[src/rtl/gas_status_uart_tx.sv]
// UART 8N1 status reporter for gas_fsm: sends a 3-byte frame {A5, {seq,status}, xor}
// on status change, on heartbeat expiry and once after reset.
module gas_status_uart_tx #(
  parameter int unsigned CLKS_PER_BIT     = 868,
  parameter int unsigned HEARTBEAT_CYCLES = 100000000
) (
  input  logic       clk,
  input  logic       rst,
  input  logic       V,
  input  logic       B,
  input  logic       S,
  input  logic       L,
  input  logic       A,
  input  logic       U,
  output logic       tx,
  output logic       busy,
  output logic [7:0] frame_cnt
);

  localparam logic [15:0] BAUD_LAST = 16'(CLKS_PER_BIT - 1);
  localparam logic [31:0] HB_LAST   = 32'(HEARTBEAT_CYCLES - 1);
  localparam logic [7:0]  SYNC_BYTE = 8'hA5;

  typedef enum logic [1:0] {IDLE, START, DATA, STOP} state_t;

  state_t      r_state;
  logic [5:0]  r_st_q;
  logic [5:0]  r_last;
  logic        r_pending;
  logic [31:0] r_hb;
  logic [15:0] r_baud;
  logic [2:0]  r_bit;
  logic [1:0]  r_byte;
  logic [7:0]  r_shift;
  logic [7:0]  r_b1;
  logic [7:0]  r_b2;
  logic        r_tx;
  logic        r_busy;
  logic [7:0]  r_frame_cnt;

  logic        w_start;
  logic        w_baud_end;
  logic [7:0]  w_b1;

  assign w_start    = (r_state == IDLE) && r_pending;
  assign w_baud_end = (r_baud == BAUD_LAST);
  assign w_b1       = {r_frame_cnt[1:0], r_st_q};

  assign tx        = r_tx;
  assign busy      = r_busy;
  assign frame_cnt = r_frame_cnt;

  // Inputs come from gas_fsm in the same clock domain: one register stage only.
  always_ff @(posedge clk) begin
    r_st_q <= {V, B, S, L, A, U};
  end

  always_ff @(posedge clk) begin
    if (rst) begin
      r_state     <= IDLE;
      r_last      <= '0;
      r_pending   <= 1'b1;
      r_hb        <= '0;
      r_baud      <= '0;
      r_bit       <= '0;
      r_byte      <= '0;
      r_shift     <= '0;
      r_b1        <= '0;
      r_b2        <= '0;
      r_tx        <= 1'b1;
      r_busy      <= 1'b0;
      r_frame_cnt <= '0;
    end else begin
      if (w_start)
        r_hb <= '0;
      else if (r_hb != HB_LAST)
        r_hb <= r_hb + 32'd1;

      // Sticky until a frame starts, so a reverted change still yields a frame.
      if (w_start)
        r_pending <= 1'b0;
      else if ((r_st_q != r_last) || (r_hb == HB_LAST))
        r_pending <= 1'b1;

      case (r_state)
        IDLE: begin
          r_tx <= 1'b1;
          if (w_start) begin
            r_last  <= r_st_q;
            r_b1    <= w_b1;
            r_b2    <= SYNC_BYTE ^ w_b1;
            r_shift <= SYNC_BYTE;
            r_baud  <= '0;
            r_bit   <= '0;
            r_byte  <= '0;
            r_busy  <= 1'b1;
            r_tx    <= 1'b0;
            r_state <= START;
          end
        end
        START: begin
          if (w_baud_end) begin
            r_baud  <= '0;
            r_bit   <= '0;
            r_tx    <= r_shift[0];
            r_shift <= r_shift >> 1;
            r_state <= DATA;
          end else begin
            r_baud <= r_baud + 16'd1;
          end
        end
        DATA: begin
          if (w_baud_end) begin
            r_baud <= '0;
            if (r_bit == 3'd7) begin
              r_tx    <= 1'b1;
              r_state <= STOP;
            end else begin
              r_bit   <= r_bit + 3'd1;
              r_tx    <= r_shift[0];
              r_shift <= r_shift >> 1;
            end
          end else begin
            r_baud <= r_baud + 16'd1;
          end
        end
        STOP: begin
          if (w_baud_end) begin
            r_baud <= '0;
            if (r_byte == 2'd2) begin
              r_byte      <= '0;
              r_busy      <= 1'b0;
              r_frame_cnt <= r_frame_cnt + 8'd1;
              r_state     <= IDLE;
            end else begin
              r_byte  <= r_byte + 2'd1;
              r_shift <= (r_byte == 2'd0) ? r_b1 : r_b2;
              r_tx    <= 1'b0;
              r_state <= START;
            end
          end else begin
            r_baud <= r_baud + 16'd1;
          end
        end
        default: r_state <= IDLE;
      endcase
    end
  end

endmodule

[config.mk]
export PLATFORM = asap7
export DESIGN_NAME = gas_status_uart_tx
export DESIGN_NICKNAME = d
export VERILOG_FILES = /design/src/rtl/gas_status_uart_tx.sv
export SDC_FILE = /design/constraint.sdc
export NUM_CORES = 1
export LEC_CHECK = 0
export ABC_CLOCK_PERIOD_IN_PS = 480
export BUFFER_PORTS_ARGS = -buffer_cell BUFx2_ASAP7_75t_R
export CORE_MARGIN = 0.75
export CORE_UTILIZATION = 25
export CORNER = TC
export DETAILED_ROUTE_END_ITERATION = 6
export HOLD_SLACK_MARGIN = 12.0
export SLEW_MARGIN = 15
export SYNTH_ARGS = -nofsm -noshare
export SYNTH_HDL_FRONTEND = slang
export SYNTH_SLANG_ARGS = --single-unit
[constraint.sdc]
# times in ps, capacitances in fF
create_clock -name clk -period 480 [get_ports clk]
set_clock_uncertainty 20 [all_clocks]
set_input_delay 96 -clock clk [delete_from_list [all_inputs] [get_ports clk]]
set_output_delay 96 -clock clk [all_outputs]
set_load 0.5 [all_outputs]
Word level (Yosys, flattened, before mapping)
Cells that the tools add are included.

cells by class
  reductions and logical operators = 17
  multiplexer cells = 40
  bitwise gates (word level) = 1
  add/sub/neg operators = 5
  equal/unequal tests = 17

operators with widths
  operator               number
  $mux 8                 7
  $add 32x1->32 const B  1
  $eq 32x27->1 const B   1
  $mux 16                2
  $ne 32x27->1 const B   1
  $pmux 16 s2            1
  $pmux 8 s4             1
  $add 16x1->16 const B  1
  $eq 16x10->1 const B   1
  $mux 2                 8
  $ne 2x2->1 const B     8
  $mux 1                 12
  $mux 3                 4
  $reduce_and 5->1       2
  $pmux 3 s3             1
  $add 8x1->8 const B    1
  $pmux 2 s4             1
  $reduce_and 4->1       2
  $eq 2x2->1 const B     3
  $ne 6x6->1             1
  $reduce_and 3->1       2
  $reduce_and 6->1       1
  $logic_not 2->1        2
  $not 4->4              1
  other kinds (14)       15

storage, ports and cells
  logic and storage cells = 94
  flip-flop bits (word level) = 102

Logic depth before layout (Yosys ltp)
Gate-level depths: netlist (run 1).

  depth in word-level cells = 5
  mapped depth = 8
  gate-level depth less buffers = 6

Worst setup path before layout (run 1)
No wires, ideal clock.

  path kind = reg2reg
  start = register r_hb[0]
  end = register r_hb[24]
  slack = 110.5 ps
  data required time = 439.8 ps
  data arrival time = 329.3 ps
  cell stages (with the launch flop) = 8
  buffers on the path = 1
  cell sequence = DFFHQNx1 OR4x1 OR4x2 OR3x1 BUFx6f OR4x1 OAI21x1 OA211x2

between the ends
  longest elaborated chain between the ends = 1
  elaborated cells between the ends (all ways) = 2
  those cells by class = add/sub (1); eq/ne (1)

RTL lines
  what                                           RTL line  RTL
  from (decl)                                    30        logic [31:0] r_hb;
  from (signal assigned)                         77        r_hb <= r_hb + 32'd1;
  $add 32x1->32 or $ne 32x27->1 (tied branches)  77, 76

Several ways; a longest one is shown, not always the timed one.
A chain may end at the register's enable or synchronous reset.

Worst setup path after layout (run 1)
Ends and elaborated chain as after synthesis.

==> results of run 1 <==
==> critical path, stage by stage (launching register included) <==
cell and delay (ps):
DFFHQNx1 75, OR4x1 57, OR4x2 63, OR3x1 59
OR4x1 60, OAI21x1 16, OA211x2 29
==> cells in the mapped netlist, drive strengths merged (4+ instances only) <==
library cell | instances | area [um^2]
BUF | 22 | 1.677
OA21 | 16 | 1.633
OR5 | 8 | 0.9331
AND3 | 40 | 3.514
AO21 | 21 | 1.837
OR3 | 39 | 3.412
OR2 | 10 | 0.8748
AO221 | 4 | 0.5832
OA211 | 18 | 2.100
NAND2 | 37 | 3.237
XNOR2 | 5 | 0.8019
OR4 | 19 | 1.954
AND4 | 4 | 0.4082
NOR2 | 17 | 1.487
XOR2 | 12 | 1.925
INV | 44 | 1.925
OAI21 | 16 | 1.866
AOI21 | 16 | 1.866
AND2 | 19 | 1.662
AOI211 | 10 | 1.750
AND5 | 6 | 0.6998
DFFHQN | 92 | 26.83
==> final timing paths <==
check / start / endpoint / cells after the start / slack [ps]
max: r_hb[0] / r_hb[24] / 6 / 85
min: B / r_st_q[4] / 2 / 23
min reg2reg: r_shift[3] / r_shift[3] / 1 / 38
max reg2reg: r_hb[0] / r_hb[24] / 6 / 85
==> state kept, by name, summed over array words and instances (netlist names) <==
name       count
r_hb          32
r_baud        16
frame_cnt      8
r_shift        8
r_st_q         6
r_last         5
r_b2           4
r_b1           3
r_bit          3
r_byte         2
r_state        2
busy           1
r_pending      1
tx             1
==> area by class of cell <==
type                            instances  area, um^2  area share, %
Inverter                               44       1.925          2.744
Multi-Input combinational cell        323       33.43          47.66
Sequential cell                        92       26.83          38.25
Tap cell                              116       3.383          4.822
Clock buffer                           12       1.633          2.328
Timing Repair Buffer                   28       2.114          3.014
Clock inverter                          4      0.8311          1.185
==> cell families after synthesis <==
logic type,count (synthesis)
AOI/OAI and AO/OA,104
xor gates and xnor gates,17
DFF,92
and+or+nand+nor,202
buffers and inverters,66
==> metal layers <==
| layer | share of wire (%) | wire length [um] | global-route usage [%] |
|---|---|---|---|
| M2 | 40 | 440 | 10.15 |
| M3 | 51 | 566 | 9.515 |
| M4 | 6.7 | 74 | 1.705 |
| M5 | 2.0 | 22 | 1.339 |
| M6 | 0 | 0 | 0 |
| M7 | 0 | 0 | 0 |
==> stage by stage <==
step | instance area [um^2] | util [%] | hold slack (ps) | std cells
after floorplan | 63.86 | - | 35.60 | 481
after global routing | 70.14 | 28.12 | 18.22 | 619
final | 70.14 | 28.12 | 23.07 | 619
after detailed placement | 67.24 | 26.96 | 38.30 | 597
after global placement | 67.24 | 26.96 | 38.47 | 597
after CTS | 70.14 | 28.12 | 20.17 | 619
==> power groups by stage <==
stage	Sequential [mW]	Combinational (mW)	Clock, mW
4_1_cts	0.308	0.262	0.157
5_1_grt	0.310	0.276	0.164
2_1_floorplan	0.312	0.240	0
3_5_place_dp	0.318	0.260	0
6_report	0.308	0.261	0.155
3_3_place_gp	0.317	0.257	0
==> summary.txt, run 1 <==
Global route
  • Largest net degree at the start of global routing: 33
  • GRT overflow: 0
  • First-pass GRT wire length: 1.875 mm
  • Number of global-route vias before repair: 4074
  • Total GRT Usage: 4.663%

Floorplan
  • Full die area: 305.6 um^2
  • Initial Util: 25.60%
  • Die height: 17.48 um
  • Core footprint: 249.5 um^2
  • Die W: 17.48 um
  • Site Rows: 58
  • Num ports: 18

Cells and area
  • Final #Nets: 506
  • Layout area overhead: 9.841%
  • Most frequent cells in the layout: DFFHQNx1 (92), INVx1 (44), OR3x1 (39), AND3x1 (39), NAND2x1 (37)
  • Share of layout cells above drive strength 1: 25.25%
  • Commonest non-fill, non-tap cell in the layout: DFFHQNx1
  • # fillers: 1090
  • ANT cells: 0

Synth
  • Seq/Total Area, Yosys: 42.01%
  • Post-synth top flop: DFFHQNx1
  • Syn Nets: 489
  • Post-synthesis adder-cell area fraction: 0%
  • Cell area after synthesis: 63.86 um^2
  • Avg Cell Area, Syn: 0.1328 um^2
  • Post-synthesis async set-or-reset flop share: 0%
  • Main combinational cell family by area after synthesis: simple AND/OR/NAND/NOR gates
  • Simple-gate share of the synthesized area: 29.22%
  • Cell variety after synth: 30
  • Synthesized netlist cell count: 481
  • Yosys warnings: 1
  • Xor-xnor portion of the synthesized cell area: 4.269%
  • Compound-Gate Fraction of Synth Area: 18.86%
  • Yosys reg bits: 92

Critical path
  • Startpoint types: flip-flop
  • Critical Path Sink Type: flip-flop
  • CP Max Fanout: 10
  • Setup CP Type: flip-flop to flip-flop
  • WP data required: 514 ps
  • Worst Path Arrival: 430 ps

Placement
  • Gpl congestion: 0.5157
  • Port bufs: 17
  • Worst Setup Slack post-DPL: 87.43 ps
  • Hpwl dp: 785.6 um

Timing
  • Max_slew headroom: 61.92%
  • Final hold violations: 0
  • Fin. max-slew vios: 0
  • Setup WS post-layout: 84.65 ps
  • RSZ-0062 raised after global routing: no
  • Final setup fails: 0
  • Max Clock Freq: 2529 MHz
  • Slew @ Worst Pin: 121.9 ps
  • Fin crit share: 82.37%
  • Setup TNS: 0 ps
  • Min Clock Period, post-route: 395.4 ps

Drt
  • Via Count: 4275
  • Routed Antenna Nets: 0
  • Via-to-Cell Ratio: 6.906
  • DR WL/cell: 1.784 um
  • Drt drc: 0
  • Initial DRC count: 78
  • Overall routed net length: 1.104 mm
  • Drt first pass iters: 4

Clock network
  • Htree depth: 3
  • TritonCTS clock tree: built
  • Inserted Clock Buffers: 9
  • Max Root-Sink Buffers: 2
  • Worst skew pair latency: 68 ps
  • Post-CTS Setup Bufs: 0
  • Clock sinks: 92
  • Post-CTS Hold Fix Bufs: 6
  • CTS root buf: BUFx4
  • Clock slew at reported path FFs: 30 ps
  • PostCTS Resize Cnt: 0

Pwr
  • Post-layout power: 0.7242 mW
  • Internal power: 0.4657 mW
  • Leak: 58.79 nW
  • VDD IR-drop max: 3.447 mV
  • Clock network fraction of total power: 21.4%
  • Comb power frac: 36.1%
  • Sw Pwr: 0.2584 mW
  • Flop pwr share: 42.5%
  • Sw frac: 35.68%
  • PwrDens: 10320 mW/mm^2

Run status
  • Status: complete, no violations

Flow run
  • Max_cap viols: 0

Min path
  • Worst min path class: input pin to flip-flop
No activity file was read; power rests on OpenSTA's default activity.
==> run 2: changes to the inputs <==
--- a/config.mk
+++ b/config.mk
@@ -5,7 +5,7 @@
 export SDC_FILE = /design/constraint.sdc
 export NUM_CORES = 1
 export LEC_CHECK = 0
-export ABC_CLOCK_PERIOD_IN_PS = 480
+export ABC_CLOCK_PERIOD_IN_PS = 381
 export BUFFER_PORTS_ARGS = -buffer_cell BUFx2_ASAP7_75t_R
 export CORE_MARGIN = 0.75
 export CORE_UTILIZATION = 25
==> constraint.sdc (replaced) <==
# times in ps, capacitances in fF
create_clock -name clk -period 381 [get_ports clk]
set_clock_uncertainty 20 [all_clocks]
set_input_delay 76.2 -clock clk [delete_from_list [all_inputs] [get_ports clk]]
set_output_delay 76.2 -clock clk [all_outputs]
set_load 0.5 [all_outputs]
==> run 2 against run 1 <==
  * Critical path type unchanged
  * Global-route usage rose by 0.074 points
  * Clock power rose by 9.7%
  * Critical endpoint is now r_hb[22]
  * Worst setup slack lost 66 ps
  * Sequential power rose by 25%
  * Wire length up 1.5%
==> summary.txt, run 2 (synthesis gave the netlist of run 1 again) <==
Timing
  • RSZ-0062 raised after global routing: no (unchanged)
  • Fin. max-slew vios: 0 (unchanged)
  • Min Clock Period, post-route: 362.3 ps (was 395.4 ps)
  • Final hold violations: 0 (unchanged)
  • Max_slew headroom: 70.64% (was 61.92%)
  • Final setup fails: 0 (unchanged)
  • Fin crit share: 95.10% (was 82.37%)
  • Hold slack: 17.45 ps (was 23.07 ps)
  • Max Clock Freq: 2760 MHz (was 2529 MHz)
  • Slew @ Worst Pin: 93.96 ps (was 121.9 ps)
  • Setup TNS: 0 ps (unchanged)

Clock network
  • PostCTS Resize Cnt: 0 (unchanged)
  • Clock slew at reported path FFs: 30 ps (about the same)
  • Clock sinks: 92 (unchanged)
  • CTS root buf: BUFx4 (unchanged)
  • Max Root-Sink Buffers: 2 (unchanged)
  • Htree depth: 3 (unchanged)
  • TritonCTS clock tree: built (unchanged)
  • Inserted Clock Buffers: 9 (unchanged)
  • Worst skew pair latency: 67 ps (was 68 ps)

Drt
  • Overall routed net length: 1.121 mm (was 1.104 mm)
  • DR WL/cell: 1.757 um (was 1.784 um)
  • Via Count: 4305 (was 4275)
  • Via-to-Cell Ratio: 6.748 (was 6.906)
  • Drt first pass iters: 3 (was 4)
  • Routed Antenna Nets: 0 (unchanged)
  • Initial DRC count: 88 (was 78)
  • Drt drc: 0 (unchanged)

Floorplan
  • Num ports: 18 (unchanged)
  • Site Rows: 58 (unchanged)
  • Initial Util: 25.60% (unchanged)
  • Core footprint: 249.5 um^2 (unchanged)
  • Die W: 17.48 um (unchanged)
  • Full die area: 305.6 um^2 (unchanged)
  • Die height: 17.48 um (unchanged)

Critical path
  • Startpoint types: flip-flop (unchanged)
  • Most common cell on crit path: OR3x1 (was OR4x1)
  • Setup CP Type: flip-flop to flip-flop (unchanged)
  • Worst setup path start: r_hb[2] (was r_hb[0])
  • R2R Path Start: r_hb[2] (was r_hb[0])
  • Slowest cell on the critical path: DFFHQNx1 (unchanged)
  • Cell Chain, Critical Path: OR4x1, OR4x2, OR3x1, BUFx3, OR3x1, NAND2x1, AND3x1 (was OR4x1, OR4x2, OR3x1, OR4x1, OAI21x1, OA211x2)
  • CP Max Fanout: 8 (was 10)
  • Worst path bufs/invs: 1 (was 0)
  • WP data required: 415 ps (was 514 ps)
  • Slowest stage delay, CP: 69 ps (was 75 ps)
  • Critical path's top delay family: simple AND/OR/NAND/NOR gates (unchanged)
  • Worst Path Arrival: 396 ps (was 430 ps)
  • Critical Path Sink Type: flip-flop (unchanged)

Min path
  • Worst min path class: input pin to flip-flop (unchanged)
  • Hold Path Origin: rst (was B)

Cells and area
  • Most frequent cells in the layout: DFFHQNx1 (92), INVx1 (44), OR3x1 (39), AND3x1 (39), NAND2x1 (37) (unchanged)
  • Commonest non-fill, non-tap cell in the layout: DFFHQNx1 (unchanged)
  • Fin util: 28.50% (was 28.12%)
  • Largest register by flop count: r_hb (unchanged)
  • ANT cells: 0 (unchanged)
  • Layout area overhead: 11.32% (was 9.841%)
  • Largest register FFs: 32 (unchanged)
  • Final #Nets: 525 (was 506)
  • Top flop regs: r_hb: 32 flops, r_baud: 16 flops (unchanged)
  • Share of layout cells above drive strength 1: 27.97% (was 25.25%)
  • Non-filler cells in the finished layout: 638 (was 619)

Placement
  • Port bufs: 17 (unchanged)
  • Hpwl dp: 805.7 um (was 785.6 um)
  • Placed cells: 610 (was 597)
  • Gpl congestion: 0.5254 (was 0.5157)

Run status
  • Status: complete, no violations (unchanged)

Global route
  • Number of global-route vias before repair: 4124 (was 4074)
  • Total GRT Usage: 4.737% (was 4.663%)
  • Largest net degree at the start of global routing: 28 (was 33)
  • GRT overflow: 0 (unchanged)
  • First-pass GRT wire length: 1.906 mm (was 1.875 mm)

Flow run
  • Max_cap viols: 0 (unchanged)

Pwr
  • Leak: 61.37 nW (was 58.79 nW)
  • VDD IR-drop max: 4.391 mV (was 3.447 mV)
  • Post-layout power: 0.8952 mW (was 0.7242 mW)
  • PwrDens: 12590 mW/mm^2 (was 10320 mW/mm^2)
run 2: power breakdown:
group,total (mW),internal [mW],switching (mW)
clock,0.170,0.0689,0.102
combinational,0.341,0.152,0.189
sequential,0.384,0.352,0.0320
total,0.895,0.573,0.322
run 2: per-stage QoR:
stage / area, um^2 / setup WS, ps
after floorplan: 63.86 / 11.47
after global routing: 71.09 / 11.26
after global placement: 68.50 / 28.94
final: 71.09 / 18.67
after CTS: 71.09 / 22.07
after detailed placement: 68.50 / 23.05
run 2: timing repair:
item,4_1_cts,5_1_grt
setup buffers,0,0
hold buffers,12,0
endpoints found under the hold margin,6,0
endpoints found under the setup margin,0,0
run 2: layer usage:
metal	up-vias	GRT usage, %	wire [um]	share of wire, %
M7	-	0	0	0
M6	0	0	0	0
M5	0	1.285	19	1.7
M4	23	1.576	69	6.2
M3	154	9.941	581	52
M2	2360	10.18	451	40
M1	1768	-	-	-
run 2: path summary, 6_finish.rpt:
kind / to / slack, ps / depth (start not counted)
worst max-delay path: r_hb[22] / 19 / 7
worst min-delay path: r_shift[2] / 17 / 2
worst max register to register: r_hb[22] / 19 / 7
worst min register to register: r_shift[1] / 39 / 1
run 2: cell type report:
class / count / area [um^2]
Fill cell: 1057 / 178.4
Multi-Input combinational cell: 323 / 33.43
Sequential cell: 92 / 26.83
Timing Repair Buffer: 47 / 3.805
Tap cell: 116 / 3.383
Inverter: 44 / 1.925
Clock buffer: 12 / 1.356
Clock inverter: 4 / 0.3645
